File: src/rtl/pll_reset_sequencer_if.sv
// PLL lock / system reset bundle between the PLL wrapper, the reset sequencer
// and the top-level reset distribution.
interface pll_reset_sequencer_if;
  logic       pll_locked;
  logic       sys_reset_n;
  logic [1:0] state;
  logic [7:0] lock_loss_count;

  modport master (
    output pll_locked,
    input  sys_reset_n,
    input  state,
    input  lock_loss_count
  );

  modport slave (
    input  pll_locked,
    output sys_reset_n,
    output state,
    output lock_loss_count
  );
endinterface

File: src/rtl/pll_reset_sequencer.sv
// Synchronises and filters PLL lock, holds system reset after lock, drops it on lock loss.
// Optional macro PLL_RESET_SEQ_LOSS_COUNT_EN enables the saturating lock-loss counter.
module pll_reset_sequencer #(
  parameter int unsigned LOCK_FILTER = 16,
  parameter int unsigned HOLD_CYCLES = 64
) (
  input  logic                    clk,
  input  logic                    reset_n,
  pll_reset_sequencer_if.slave    bus
);

  localparam int unsigned FW = $clog2(LOCK_FILTER + 1);
  localparam int unsigned HW = $clog2(HOLD_CYCLES + 1);

  typedef enum logic [1:0] {
    WAIT_LOCK = 2'd0,
    HOLD      = 2'd1,
    RUN       = 2'd2
  } state_e;

  logic          s1_q, s2_q;
  state_e        state_q, state_d;
  logic [FW-1:0] filt_q, filt_d;
  logic [HW-1:0] hold_q, hold_d;
  logic          sys_reset_n_q, sys_reset_n_d;
  logic          loss_bump;

  // Two-flop synchroniser; s2_q is the only view of lock the FSM ever gets.
  // NOTE: sequential state uses non-blocking assignments so every flop samples pre-edge values.
  always_ff @(posedge clk or negedge reset_n) begin
    if (!reset_n) begin
      s1_q <= 1'b0;
      s2_q <= 1'b0;
    end else begin
      s1_q <= bus.pll_locked;
      s2_q <= s1_q;
    end
  end

  always_ff @(posedge clk or negedge reset_n) begin
    if (!reset_n) begin
      state_q       <= WAIT_LOCK;
      filt_q        <= '0;
      hold_q        <= '0;
      sys_reset_n_q <= 1'b0;
    end else begin
      state_q       <= state_d;
      filt_q        <= filt_d;
      hold_q        <= hold_d;
      sys_reset_n_q <= sys_reset_n_d;
    end
  end

  // NOTE: every comb output gets a default first, so no path can infer a latch.
  always_comb begin
    state_d   = state_q;
    filt_d    = filt_q;
    hold_d    = hold_q;
    loss_bump = 1'b0;
    unique case (state_q)
      WAIT_LOCK: begin
        if (!s2_q) begin
          filt_d = '0;
        end else if (filt_q == FW'(LOCK_FILTER - 1)) begin
          state_d = HOLD;
          filt_d  = '0;
          hold_d  = '0;
        end else begin
          filt_d = filt_q + 1'b1;
        end
      end
      HOLD: begin
        // Lock loss wins over hold expiry so sys_reset_n can never pulse high.
        if (!s2_q) begin
          state_d = WAIT_LOCK;
          filt_d  = '0;
          hold_d  = '0;
        end else if (hold_q == HW'(HOLD_CYCLES - 1)) begin
          state_d = RUN;
          hold_d  = '0;
        end else begin
          hold_d = hold_q + 1'b1;
        end
      end
      RUN: begin
        if (!s2_q) begin
          state_d   = WAIT_LOCK;
          filt_d    = '0;
          hold_d    = '0;
          loss_bump = 1'b1;
        end
      end
      default: begin
        state_d = WAIT_LOCK;
        filt_d  = '0;
        hold_d  = '0;
      end
    endcase
  end

  always_comb begin
    sys_reset_n_d = (state_d == RUN);
  end

  assign bus.sys_reset_n = sys_reset_n_q;
  assign bus.state       = state_q;

`ifdef PLL_RESET_SEQ_LOSS_COUNT_EN
  logic [7:0] loss_q, loss_d;

  always_comb begin
    loss_d = loss_q;
    if (loss_bump && (loss_q != 8'hFF)) loss_d = loss_q + 8'd1;
  end

  always_ff @(posedge clk or negedge reset_n) begin
    if (!reset_n) loss_q <= 8'd0;
    else          loss_q <= loss_d;
  end

  assign bus.lock_loss_count = loss_q;
`else
  logic unused_loss_bump;
  assign unused_loss_bump    = loss_bump;
  assign bus.lock_loss_count = 8'd0;
`endif

endmodule
File: src/flat_wrapper.sv
// flat-port wrapper written by rule: the top's interface ports become plain ports
module pll_reset_sequencer_flat 
#(
  parameter int unsigned LOCK_FILTER = 16,
  parameter int unsigned HOLD_CYCLES = 64
)
  (clk, reset_n, bus_pll_locked, bus_sys_reset_n, bus_state, bus_lock_loss_count);
  pll_reset_sequencer_if bus_i ();
  input  logic clk;
  input  logic reset_n;
  input wire logic [$bits(bus_i.pll_locked)-1:0] bus_pll_locked;
  output wire logic [$bits(bus_i.sys_reset_n)-1:0] bus_sys_reset_n;
  output wire logic [$bits(bus_i.state)-1:0] bus_state;
  output wire logic [$bits(bus_i.lock_loss_count)-1:0] bus_lock_loss_count;
  assign bus_i.pll_locked = bus_pll_locked;
  assign bus_sys_reset_n = bus_i.sys_reset_n;
  assign bus_state = bus_i.state;
  assign bus_lock_loss_count = bus_i.lock_loss_count;
  pll_reset_sequencer #(.LOCK_FILTER(LOCK_FILTER), .HOLD_CYCLES(HOLD_CYCLES)) u_core (.clk(clk), .reset_n(reset_n), .bus(bus_i));
endmodule
File: config.mk
export PLATFORM = asap7
export DESIGN_NAME = pll_reset_sequencer_flat
export DESIGN_NICKNAME = d
export VERILOG_FILES = /design/src/rtl/pll_reset_sequencer_if.sv /design/src/rtl/pll_reset_sequencer.sv /design/src/flat_wrapper.sv
export SDC_FILE = /design/constraint.sdc
export NUM_CORES = 1
export LEC_CHECK = 0
export BUFFER_PORTS_ARGS = -buffer_cell BUFx2_ASAP7_75t_R
export CAP_MARGIN = 10
export CORE_MARGIN = 0.75
export CORE_UTILIZATION = 40
export CORNER = BC
export DETAILED_ROUTE_END_ITERATION = 8
export GPL_TIMING_DRIVEN = 0
export HOLD_SLACK_MARGIN = 2.0
export PLACE_DENSITY = 0.72
export SLEW_MARGIN = 20
export SYNTH_ARGS = -nofsm -noshare
export SYNTH_HDL_FRONTEND = slang
export SYNTH_SLANG_ARGS = --single-unit
File: constraint.sdc
# times in ps, capacitances in fF
create_clock -name clk -period 190 [get_ports clk]
set_input_delay 19 -clock clk [delete_from_list [all_inputs] [get_ports clk]]
set_output_delay 19 -clock clk [all_outputs]
set_load 1 [all_outputs]
# Word level (Yosys, flattened, before mapping)
# Cells that the tools add are included.
totals:
  register_bits: 17
  inputBits: 3
  output_inout_bits: 11
  word_cells: 36
op_classes:
  addsub: 2
  n_eq_ne: 9
  muxes: 16
  n_reduce_logical: 3
ops:
  columns: ["cell", "n"]
  rows:
  - ["7-bit 2-to-1 mux", 5]
  - ["7-bit case mux with 3 select lines", 1]
  - ["5-bit 2-to-1 mux", 3]
  - ["2-bit 2-to-1 mux", 5]
  - ["5-bit case mux with 2 select lines", 1]
  - ["7-bit by 1-bit adder with 7-bit output, second input constant", 1]
  - ["7-bit by 6-bit == test with 1-bit output, second input constant", 1]
  - ["2-bit case mux with 3 select lines", 1]
  - ["5-bit by 1-bit adder with 5-bit output, second input constant", 1]
  - ["5-bit by 4-bit == test with 1-bit output, second input constant", 1]
  - ["2-bit == test, second input constant", 2]
  - ["2-bit by 1-bit inequality test with 1-bit output, second input constant", 2]
  - ["2-bit inequality test, second input constant", 2]
  - ["3-bit AND reduction", 1]
  - ["2-bit by 1-bit == test with 1-bit output, second input constant", 1]
  - ["2-bit zero test", 1]
  - ["2-bit OR reduction", 1]

# Depth between registers and ports, before layout
# Gate-level depths: netlist of run 1.
logic_depth:
  word_depth: 5
  depth_mapped: 6

# Worst setup path after synthesis of run 1
# Ideal clock, no wire load.
synth_timing:
  path_kind: "register to register"
  from: "register u_core.filt_q[1]"
  to: "register u_core.hold_q[2]"
  arrival_ps: 154.1
  t_required_ps: 184.8
  slack_ps: 30.7
  path_stages_with_launch: 5
  synth_period_minus_slack_ps: 159.3
  cell_sequence: "DFFASRHQNx1 -> OR3x2 -> OR5x1 -> AND3x1 -> AO21x2"
synth_via:
  elab_chain_len: 3
synth_rtl:
  columns: ["element", "line_no", "rtl"]
  rows:
  - ["from (decl)", "pll_reset_sequencer.sv:23", "logic [FW-1:0] filt_q, filt_d;"]
  - ["from (signal assigned)", "pll_reset_sequencer.sv:48", "filt_q <= filt_d;"]
  - ["5-bit by 4-bit == test with 1-bit output", "pll_reset_sequencer.sv:64", "end else if (filt_q == FW'(LOCK_FILTER - 1)) begin"]
  - ["2-bit by 1-bit inequality test with 1-bit output (no line)", null, null]
  - ["3-bit AND reduction (no line)", null, null]
  - ["to (signal assigned)", "pll_reset_sequencer.sv:49", "hold_q <= hold_d;"]
  - ["to (decl)", "pll_reset_sequencer.sv:24", "logic [HW-1:0] hold_q, hold_d;"]
# Every way passes these cells.
# A chain may end at the register's enable or synchronous reset.

# Worst setup path after layout of run 1
# Same ends and word-level chain as after synthesis.

==> results of run 1 <==
==> layer usage <==
| layer | part of all wire (%) | routed length (microns) | GRT usage [%] | vias up |
|---|---|---|---|---|
| M1 | - | - | - | 416 |
| M2 | 40 | 101 | 12.8 | 563 |
| M3 | 50 | 126 | 12.1 | 52 |
| M4 | 6.4 | 16 | 1.65 | 10 |
| M5 | 2.8 | 7 | 1.97 | 0 |
| M6 | 0 | 0 | 0 | 0 |
| M7 | 0 | 0 | 0 | - |
==> critical path, stage by stage (launching register included) <==
cell,delay [ps]
DFFASRHQNx1,57
OR3x2,37
OR5x1,39
AND3x1,16
AO21x2,17
==> logic make-up (layout without fill, tap and decap cells) <==
family | count (synthesis) | in the layout | share of synthesized area [%]
other | 2 | 24 | 0.584
buffers and inverters | 28 | 42 | 12.1
AOI/OAI and AO/OA | 26 | 26 | 20.5
DFF | 16 | 16 | 40.5
xor gates and xnor gates | 4 | 4 | 4.28
and+or+nand+nor | 35 | 35 | 22.0
==> metrics by stage <==
step	std cells	util [%]	power [mW]	cell area [sq um]	setup WS [ps]
2_1_floorplan	133	-	0.103	15.9	30.7
3_3_place_gp	182	48.5	0.107	17.6	23.2
3_5_place_dp	182	48.5	0.107	17.6	21.8
4_1_cts	191	50.6	0.195	18.3	20.5
5_1_grt	191	50.6	0.202	18.3	16.0
6_report	191	50.6	0.194	18.3	21.3
==> how the worst min path moves through the flow <==
| stage | from | to | slack [ps] | depth (start not counted) |
|---|---|---|---|---|
| floorplan | reset_n | u_core.bus.state[0]$_DFF_PN0_ | 2 | 0 |
| global placement | bus_pll_locked | u_core.s1_q$_DFF_PN0_ | 20 | 1 |
| detailed placement | bus_pll_locked | u_core.s1_q$_DFF_PN0_ | 20 | 1 |
| CTS | reset_n | u_core.hold_q[2]$_DFFE_PN0P_ | 4 | 3 |
| global route | reset_n | u_core.hold_q[0]$_DFFE_PN0P_ | 4 | 3 |
| finish | reset_n | u_core.hold_q[0]$_DFFE_PN0P_ | 4 | 3 |
==> area by class of cell <==
cell class / instances / area [sq um]
tie cells: 24 / 1.05
plain buffers: 17 / 1.28
fillers: 190 / 17.9
repair buffers: 10 / 0.729
flip-flops and latches: 16 / 6.07
inverters: 11 / 0.525
multi-input cells: 65 / 7.01
well taps: 44 / 1.28
clock buffers: 4 / 0.394
==> layout by cell type (no fill, tap or decap), drive strengths merged, types with 5 or more instances in the layout <==
cell | netlist | final
NAND2 | 5 | 5
NOR2 | 7 | 7
OR3 | 6 | 6
OAI21 | 5 | 5
AND3 | 5 | 5
TIEHI | 1 | 16
AO21 | 5 | 5
OA21 | 6 | 6
BUF | 17 | 31
TIELO | 1 | 8
INV | 11 | 11
DFFASRHQN | 16 | 16
==> power groups by stage <==
stage	sequential, mW	clock, mW	combinational [mW]
2_1_floorplan	0.0825	0	0.0204
3_3_place_gp	0.0827	0	0.0244
3_5_place_dp	0.0828	0	0.0246
4_1_cts	0.0803	0.0882	0.0269
5_1_grt	0.0805	0.0923	0.0290
6_report	0.0802	0.0863	0.0271
==> sequential cells by signal, indices dropped and copies added (netlist names) <==
name,count
u_core.s1_q,1
u_core.hold_q,7
u_core.s2_q,1
u_core.filt_q,5
u_core.bus.state,2
==> timing repair <==
item	CTS	global route
endpoints found under the hold margin	17	0
setup buffers	0	0
hold buffers	5	0
setup endpoints to repair	0	0
==> results.py, run 1 <==
metrics = {
    "power": {
        "switching_power_mw": 0.0586,
        "leakagePower_nw": 9.25,
        "seq_power_share_pct": 41.4,
        "p_sw_share_pct": 30.2,
        "ir_drop_mv": 3.18,
        "p_clk_share_pct": 44.6,
        "intPower_mw": 0.135,
        "power-per-cell-area_nw_per_um2": 10600,
        "p_comb_share_pct": 14.0,
    },
    "clock_network": {
        "cts_max_level": 1,
        "cts_tree": "done",
        "clk_pin_slew_ps": 21,
        "numCtsBuffers": 3,
        "cts_root_buf": "BUFx2",
        "insertion_delay_ps": 33,
        "cts.sinks": 16,
        "cts-resized-gates": 0,
        "clockBufferDepth": 2,
    },
    "logic_synthesis": {
        "synth.yosys.warnings": 1,
        "synthMostInstantiatedCell": "DFFASRHQNx1",
        "ys.flop_type": "DFFASRHQNx1",
        "avgSynthCellArea_sq_um": 0.135,
        "yosysTopAreaCell": "DFFASRHQNx1",
        "synth_top_area_share_pct": 40.5,
        "yosys-top-cells-count": "16 x DFFASRHQNx1, 14 x BUFx2, 9 x INVx1, 7 x NOR2x1, 6 x OA21x2",
        "synth-async-reset-ratio_pct": 100,
        "ys_ff_latch": 16,
        "synth_cell_types": 32,
        "synthTopCellsByArea": "DFFASRHQNx1 41%, BUFx2 6.8%, XNOR2x2 4.3%",
        "ys_seq_area_share_pct": 40.5,
        "synth_area_sq_um": 15.0,
        "synth_cells": 111,
    },
    "route": {
        "wl_microns": 250,
        "drt-wirelength-per-cell_microns": 1.31,
        "ant_nets": 0,
        "drc": 0,
        "first_pass_iters": 2,
        "routed_via_density": 5.45,
        "vias": 1041,
        "drt_iter0_drc": 4,
    },
    "die": {
        "dieArea_sq_um": 58.0,
        "die_h_microns": 7.62,
        "ios": 14,
        "core.rowCount": 22,
        "core_area_sq_um": 36.2,
        "die-width_microns": 7.62,
        "start_util_pct": 41.3,
    },
    "grt": {
        "grt_max_degree": 11,
        "grt_overflow": 0,
        "grt_pass1_wl_microns": 434,
        "grt_use_total_pct": 5.87,
        "grt_pass1_vias": 1011,
    },
    "setup_path": {
        "end_kind": "flop",
        "cp_data_required_time_ps": 221,
        "crit_arrival_ps": 200,
        "crit_type": "flop to flop",
        "r2r_end": "u_core.hold_q[2]$_DFFE_PN0P_",
        "r2r-start": "u_core.filt_q[1]$_DFFE_PN0P_",
        "rrSetupSlack_ps": 21,
        "endpoint": "u_core.hold_q[2]$_DFFE_PN0P_",
        "startpoint": "u_core.filt_q[1]$_DFFE_PN0P_",
        "cp_max_fo": 6,
        "start_kind": "flop",
        "reg2reg_depth": 4,
    },
    "min_path": {
        "min_path_type": "input port to async pin",
    },
    "outcome": {
        "status": "finished clean",
    },
    "place": {
        "port_buffers": 5,
        "hpwl_microns": 183,
        "gp_congestion": 0.493,
    },
    "timing": {
        "rsz0062_at_grt": "false",
        "min_period_over_period_pct": 88.8,
        "fin_crit_ps": 169,
        "hold_viol_final": 0,
        "worstMarginPinSlew_ps": 41.9,
        "max_freq_mhz": 5930,
        "relSlewSlack_pct": 86.9,
        "final_max_slew_viol_count": 0,
        "hold_ws_ps": 4.16,
        "setup_tns_ps": 0,
        "setup_viol": 0,
        "skew_ps": 2.97,
    },
    "final_layout": {
        "diodes": 0,
        "final_layout_size_suffix_gt1_share_pct": 37.4,
        "area_growth_pct": 22.5,
        "layout.nets": 151,
    },
    "job": {
        "maxCapViolations": 0,
    },
}
Note: power is estimated with default switching activity, not from simulation.
==> inputs of run 2 (changes only) <==
==> constraint.sdc (replaced) <==
# times in ps, capacitances in fF
create_clock -name clk -period 220 [get_ports clk]
set_input_delay 22 -clock clk [delete_from_list [all_inputs] [get_ports clk]]
set_output_delay 22 -clock clk [all_outputs]
set_load 1 [all_outputs]
==> results.py, run 2 (synthesis results as in run 1) <==
metrics = {
    "outcome": {
        "status": "finished clean",
    },
    "setup_path": {
        "start_kind": "flop",
        "cp_data_required_time_ps": 251,
        "crit_arrival_ps": 200,
        "reg2reg_depth": 4,
        "r2r-start": "u_core.filt_q[1]$_DFFE_PN0P_",
        "r2r_end": "u_core.hold_q[2]$_DFFE_PN0P_",
        "crit_type": "flop to flop",
        "rrSetupSlack_ps": 51,
        "cp_max_fo": 6,
        "end_kind": "flop",
    },
    "timing": {
        "setup_viol": 0,
        "hold_viol_final": 0,
        "fin_crit_ps": 169,
        "skew_ps": 2.96,
        "setup_tns_ps": 0,
        "hold_ws_ps": 3.82,
        "relSlewSlack_pct": 83.6,
        "final_max_slew_viol_count": 0,
        "worstMarginPinSlew_ps": 52.4,
        "max_freq_mhz": 5930,
        "min_period_over_period_pct": 76.7,
        "rsz0062_at_grt": "false",
    },
    "route": {
        "wl_microns": 250,
        "first_pass_iters": 2,
        "dr_wl_m4_microns": 15,
        "drt-wirelength-per-cell_microns": 1.32,
        "routed_via_density": 5.49,
        "wl_m3_microns": 125,
        "wl_m2_microns": 101,
        "vias": 1038,
        "drc": 0,
        "ant_nets": 0,
        "drt_iter0_drc": 11,
    },
    "clock_network": {
        "cts_root_buf": "BUFx2",
        "cts_max_level": 1,
        "cts-resized-gates": 0,
        "insertion_delay_ps": 33,
        "cts_tree": "done",
        "clockBufferDepth": 2,
        "numCtsBuffers": 3,
        "cts.sinks": 16,
        "clk_pin_slew_ps": 22,
    },
    "die": {
        "die-width_microns": 7.62,
        "die_h_microns": 7.62,
        "ios": 14,
        "core.rowCount": 22,
        "start_util_pct": 41.3,
        "core_area_sq_um": 36.2,
        "dieArea_sq_um": 58.0,
    },
    "final_layout": {
        "largest_register_ffs": 7,
        "diodes": 0,
        "layout.cells.most_common": "BUFx2",
        "layout.nets": 149,
        "largest_register": "u_core.hold_q",
        "final_layout_size_suffix_gt1_share_pct": 36.6,
        "final_cell_mix": "25 x BUFx2, 16 x DFFASRHQNx1, 16 x TIEHIx1",
        "area_growth_pct": 21.5,
        "fin_util_pct": 50.2,
        "final_cell_count_no_fill": 189,
    },
    "power": {
        "finalPower_mw": 0.167,
        "leakagePower_nw": 9.16,
        "power-per-cell-area_nw_per_um2": 9150,
        "ir_drop_mv": 2.75,
    },
    "min_path": {
        "min_path_type": "input port to async pin",
    },
    "grt": {
        "grt_max_degree": 17,
        "grt_overflow": 0,
        "grt_pass1_wl_microns": 430,
        "grt_use_total_pct": 5.81,
        "grt_pass1_vias": 1000,
    },
    "place": {
        "port_buffers": 5,
        "dp_cells": 182,
        "gp_congestion": 0.493,
        "hpwl_microns": 183,
    },
    "job": {
        "maxCapViolations": 0,
    },
}
## run 2: changes by cell type in the layout (fill, tap and decap cells not counted), sizes merged
cell,previous run,this run
BUF,31,29
## run 2: final cells by class
cell class | instances | area (sq um)
inverters | 11 | 0.525
multi-input cells | 65 | 7.01
plain buffers | 17 | 1.28
fillers | 190 | 18.1
clock buffers | 4 | 0.394
tie cells | 24 | 1.05
repair buffers | 8 | 0.583
flip-flops and latches | 16 | 6.07
well taps | 44 | 1.28
## run 2: how the worst max path moves through the flow
stage | from | endpoint | cells past startpoint
floorplan | u_core.filt_q[1]$_DFFE_PN0P_ | u_core.hold_q[2]$_DFFE_PN0P_ | 4
global placement | u_core.filt_q[1]$_DFFE_PN0P_ | u_core.hold_q[2]$_DFFE_PN0P_ | 4
detailed placement | u_core.filt_q[1]$_DFFE_PN0P_ | u_core.hold_q[2]$_DFFE_PN0P_ | 4
CTS | u_core.filt_q[1]$_DFFE_PN0P_ | u_core.hold_q[2]$_DFFE_PN0P_ | 4
global route | u_core.filt_q[1]$_DFFE_PN0P_ | u_core.hold_q[2]$_DFFE_PN0P_ | 4
finish | u_core.filt_q[1]$_DFFE_PN0P_ | u_core.hold_q[2]$_DFFE_PN0P_ | 4
## run 2: repair_timing
action	CTS	global route
setup buffers	0	0
hold endpoints to repair	17	0
hold buffers	3	0
## run 2: critical path, stage by stage, from the launching register on
cell         delay [ps]
DFFASRHQNx1          57
OR3x2                37
OR5x1                39
AND3x1               16
AO21x2               17
## run 2: metal layers
metal	up-vias	GRT usage [%]	share of wire [%]
M1	412	-	-
M6	0	0	0
M4	10	1.72	6.0
M2	566	12.7	40
M5	0	1.97	2.8
M7	-	0	0
M3	50	11.9	50
## run 2: stage by stage
step           area [sq um]  worst slack [ps]
2_1_floorplan          15.9              60.7
3_3_place_gp           17.6              53.2
3_5_place_dp           17.6              51.8
4_1_cts                18.2              50.5
5_1_grt                18.2              46.0
6_report               18.2              51.3
## run 2: report_power, final
group / internal [mW] / switching [mW]
clock: 0.0388 / 0.0357
combinational: 0.0104 / 0.0123
sequential: 0.0669 / 0.00244
total: 0.116 / 0.0504
==> inputs of run 3 (changes only) <==
--- a/config.mk
+++ b/config.mk
@@ -5,6 +5,7 @@
 export SDC_FILE = /design/constraint.sdc
 export NUM_CORES = 1
 export LEC_CHECK = 0
+export ABC_AREA = 1
 export BUFFER_PORTS_ARGS = -buffer_cell BUFx2_ASAP7_75t_R
 export CAP_MARGIN = 10
 export CORE_MARGIN = 0.75
@@ -13,7 +14,7 @@
 export DETAILED_ROUTE_END_ITERATION = 8
 export GPL_TIMING_DRIVEN = 0
 export HOLD_SLACK_MARGIN = 2.0
-export PLACE_DENSITY = 0.72
+export PLACE_DENSITY = 0.75
 export SLEW_MARGIN = 20
 export SYNTH_ARGS = -nofsm -noshare
 export SYNTH_HDL_FRONTEND = slang
==> constraint.sdc (replaced) <==
# times in ps, capacitances in fF
create_clock -name clk -period 150 [get_ports clk]
set_input_delay 15 -clock clk [delete_from_list [all_inputs] [get_ports clk]]
set_output_delay 15 -clock clk [all_outputs]
set_load 1 [all_outputs]
==> results.py, run 3 <==
metrics = {
    "final_layout": {
        "final_cell_count_no_fill": 193,
        "layout.nets": 155,
        "area_growth_pct": 34.3,
        "diodes": 0,
        "largest_register_ffs": 7,
        "largest_register": "u_core.hold_q",
        "design_area_sq_um": 18.5,
        "layout.cells.most_common": "BUFx2",
        "final_cell_mix": "21 x BUFx2, 16 x NAND2x1, 16 x DFFASRHQNx1, 16 x TIEHIx1, 11 x BUFx3",
        "fin_util_pct": 55.9,
        "final_layout_size_suffix_gt1_share_pct": 36.4,
    },
    "setup_path": {
        "start_kind": "flop",
        "cp_data_required_time_ps": 171,
        "r2r_end": "u_core.hold_q[0]$_DFFE_PN0P_",
        "crit_type": "flop to flop",
        "r2r-start": "u_core.bus.state[0]$_DFF_PN0_",
        "slowest_stage": "DFFASRHQNx1",
        "end_kind": "flop",
        "startpoint": "u_core.bus.state[0]$_DFF_PN0_",
        "max_stage_delay_ps": 44,
        "reg2reg_depth": 6,
        "rrSetupSlack_ps": -0.3,
        "endpoint": "u_core.hold_q[0]$_DFFE_PN0P_",
        "cp_cell_sequence": "BUFx6f -> INVx4 -> OR3x2 -> NAND2x2 -> NOR2x2 -> OAI21x1",
        "crit_arrival_ps": 171,
        "cp_max_fo": 6,
    },
    "logic_synthesis": {
        "yosys-top-cells-count": "16 x DFFASRHQNx1, 16 x NAND2x1, 13 x INVx1, 10 x OAI21x1, 9 x BUFx2",
        "ys_seq_area_share_pct": 44.1,
        "yosysTopAreaCell": "DFFASRHQNx1",
        "synth_cell_types": 23,
        "synthTopCellsByArea": "DFFASRHQNx1 44%, NAND2x1 10%, OAI21x1 8.5%",
        "ys_ff_latch": 16,
        "synth-async-reset-ratio_pct": 100,
        "synth_cells": 102,
        "synth_top_area_share_pct": 44.1,
        "avgSynthCellArea_sq_um": 0.135,
        "synth_area_sq_um": 13.8,
        "synth.yosys.warnings": 1,
        "ys.flop_type": "DFFASRHQNx1",
    },
    "route": {
        "drt-wirelength-per-cell_microns": 1.18,
        "first_pass_iters": 2,
        "drt_iter0_drc": 6,
        "routed_via_density": 4.88,
        "wl_microns": 227,
        "ant_nets": 0,
        "drc": 0,
        "vias": 942,
    },
    "die": {
        "ios": 14,
        "start_util_pct": 41.6,
        "die_h_microns": 7.37,
        "die-width_microns": 7.37,
        "dieArea_sq_um": 54.2,
        "core.rowCount": 21,
        "core_area_sq_um": 33.1,
    },
    "place": {
        "place_worst_setup_slack_ps": -11.6,
        "placed_area_sq_um": 16.3,
        "hpwl_microns": 165,
        "dp_cells": 171,
        "gp_congestion": 0.474,
        "port_buffers": 5,
    },
    "grt": {
        "grt_overflow": 0,
        "grt_pass1_wl_microns": 380,
        "grt_pass1_vias": 935,
        "grt_use_total_pct": 5.92,
        "grt_max_degree": 17,
    },
    "outcome": {
        "violations": "negative setup slack",
        "status": "complete, but fails checks",
    },
    "timing": {
        "fin_crit_ps": 150,
        "hold_viol_final": 0,
        "skew_ps": 2.78,
        "hold_ws_ps": 6.08,
        "final_max_slew_viol_count": 0,
        "setup_tns_ps": -0.305,
        "rsz0062_at_grt": "true",
        "max_freq_mhz": 6650,
        "setup_viol": 1,
        "finalWorstSetupSlack_ps": -0.305,
        "worstMarginPinSlew_ps": 53.3,
        "min_period_over_period_pct": 100,
        "relSlewSlack_pct": 83.3,
    },
    "power": {
        "p_sw_share_pct": 31.0,
        "intPower_mw": 0.173,
        "seq_power_share_pct": 40.7,
        "switching_power_mw": 0.0776,
        "p_clk_share_pct": 43.9,
        "power-per-cell-area_nw_per_um2": 13500,
        "leakagePower_nw": 10.0,
        "ir_drop_mv": 6.52,
        "finalPower_mw": 0.250,
        "p_comb_share_pct": 15.4,
    },
    "min_path": {
        "min_path_type": "input port to async pin",
    },
    "clock_network": {
        "cts_max_level": 1,
        "insertion_delay_ps": 33,
        "cts.sinks": 16,
        "clk_pin_slew_ps": 22,
        "numCtsBuffers": 3,
        "cts_root_buf": "BUFx2",
        "cts_tree": "done",
        "clockBufferDepth": 2,
    },
    "job": {
        "maxCapViolations": 0,
    },
}
run 3: cell types whose count changed in the layout (fill, tap and decap cells not counted), sizes merged, moves of 4 or more:
cell / change
OAI21: +5
INV: +4
NAND2: +12
OR3: -5
OA21: -5
BUF: +7
run 3: how the worst min path moves through the flow:
stage / from / endpoint / slack, ps / depth (start not counted)
2_1_floorplan: reset_n / u_core.bus.state[0]$_DFF_PN0_ / -2 / 0
4_1_cts: reset_n / u_core.hold_q[5]$_DFFE_PN0P_ / 8 / 3
3_5_place_dp: bus_pll_locked / u_core.s1_q$_DFF_PN0_ / 16 / 1
6_report: reset_n / u_core.hold_q[4]$_DFFE_PN0P_ / 6 / 3
5_1_grt: reset_n / u_core.hold_q[5]$_DFFE_PN0P_ / 6 / 3
3_3_place_gp: bus_pll_locked / u_core.s1_q$_DFF_PN0_ / 16 / 1
run 3: layout make-up:
cell class / instances / area [sq um]
fill: 180 / 14.6
clock buffer: 4 / 0.394
timing repair buffer: 24 / 2.10
sequential: 16 / 6.07
buffer: 8 / 0.583
tie: 24 / 1.05
multi-input combinational: 60 / 6.30
tap: 42 / 1.22
inverter: 15 / 0.773
run 3: repair_timing:
item | CTS | global route
hold buffers | 5 | 0
pin swaps | 3 | 9
cloned | 0 | 0
gates resized for setup | 1 | 4
setup endpoints to repair | 11 | 12
setup buffers | 10 | 4
hold endpoints to repair | 17 | 0
run 3: critical path: cells and delay by family, from the launching register on:
kind / cells / cell delay, ps
and+or+nand+nor: 3 / 60
buffers and inverters: 2 / 21
AOI/OAI and AO/OA: 1 / 10
DFF: 1 / 44
run 3: kinds of logic (layout without fill, tap and decap cells):
| logic type | count (synthesis) | in the layout | synth area share [%] |
|---|---|---|---|
| other cells | 2 | 24 | 0.636 |
| buf+inv | 24 | 51 | 9.96 |
| flops | 16 | 16 | 44.1 |
| xor+xnor | 1 | 1 | 1.17 |
| compound gates | 21 | 21 | 18.0 |
| simple gates | 38 | 38 | 26.2 |
run 3: layer usage:
layer	vias up	wire length (microns)	track usage, %
M1	384	-	-
M2	507	83	11.9
M3	41	113	12.2
M4	10	20	2.19
M5	0	9	2.73
M6	0	0	0
M7	-	0	0
run 3: power groups by stage:
stage | clock, mW | combinational (mW) | sequential, mW
after detailed placement | 0 | 0.0290 | 0.107
after floorplan | 0 | 0.0239 | 0.106
after global placement | 0 | 0.0288 | 0.107
after global routing | 0.118 | 0.0410 | 0.102
after CTS | 0.110 | 0.0370 | 0.102
final | 0.110 | 0.0384 | 0.102
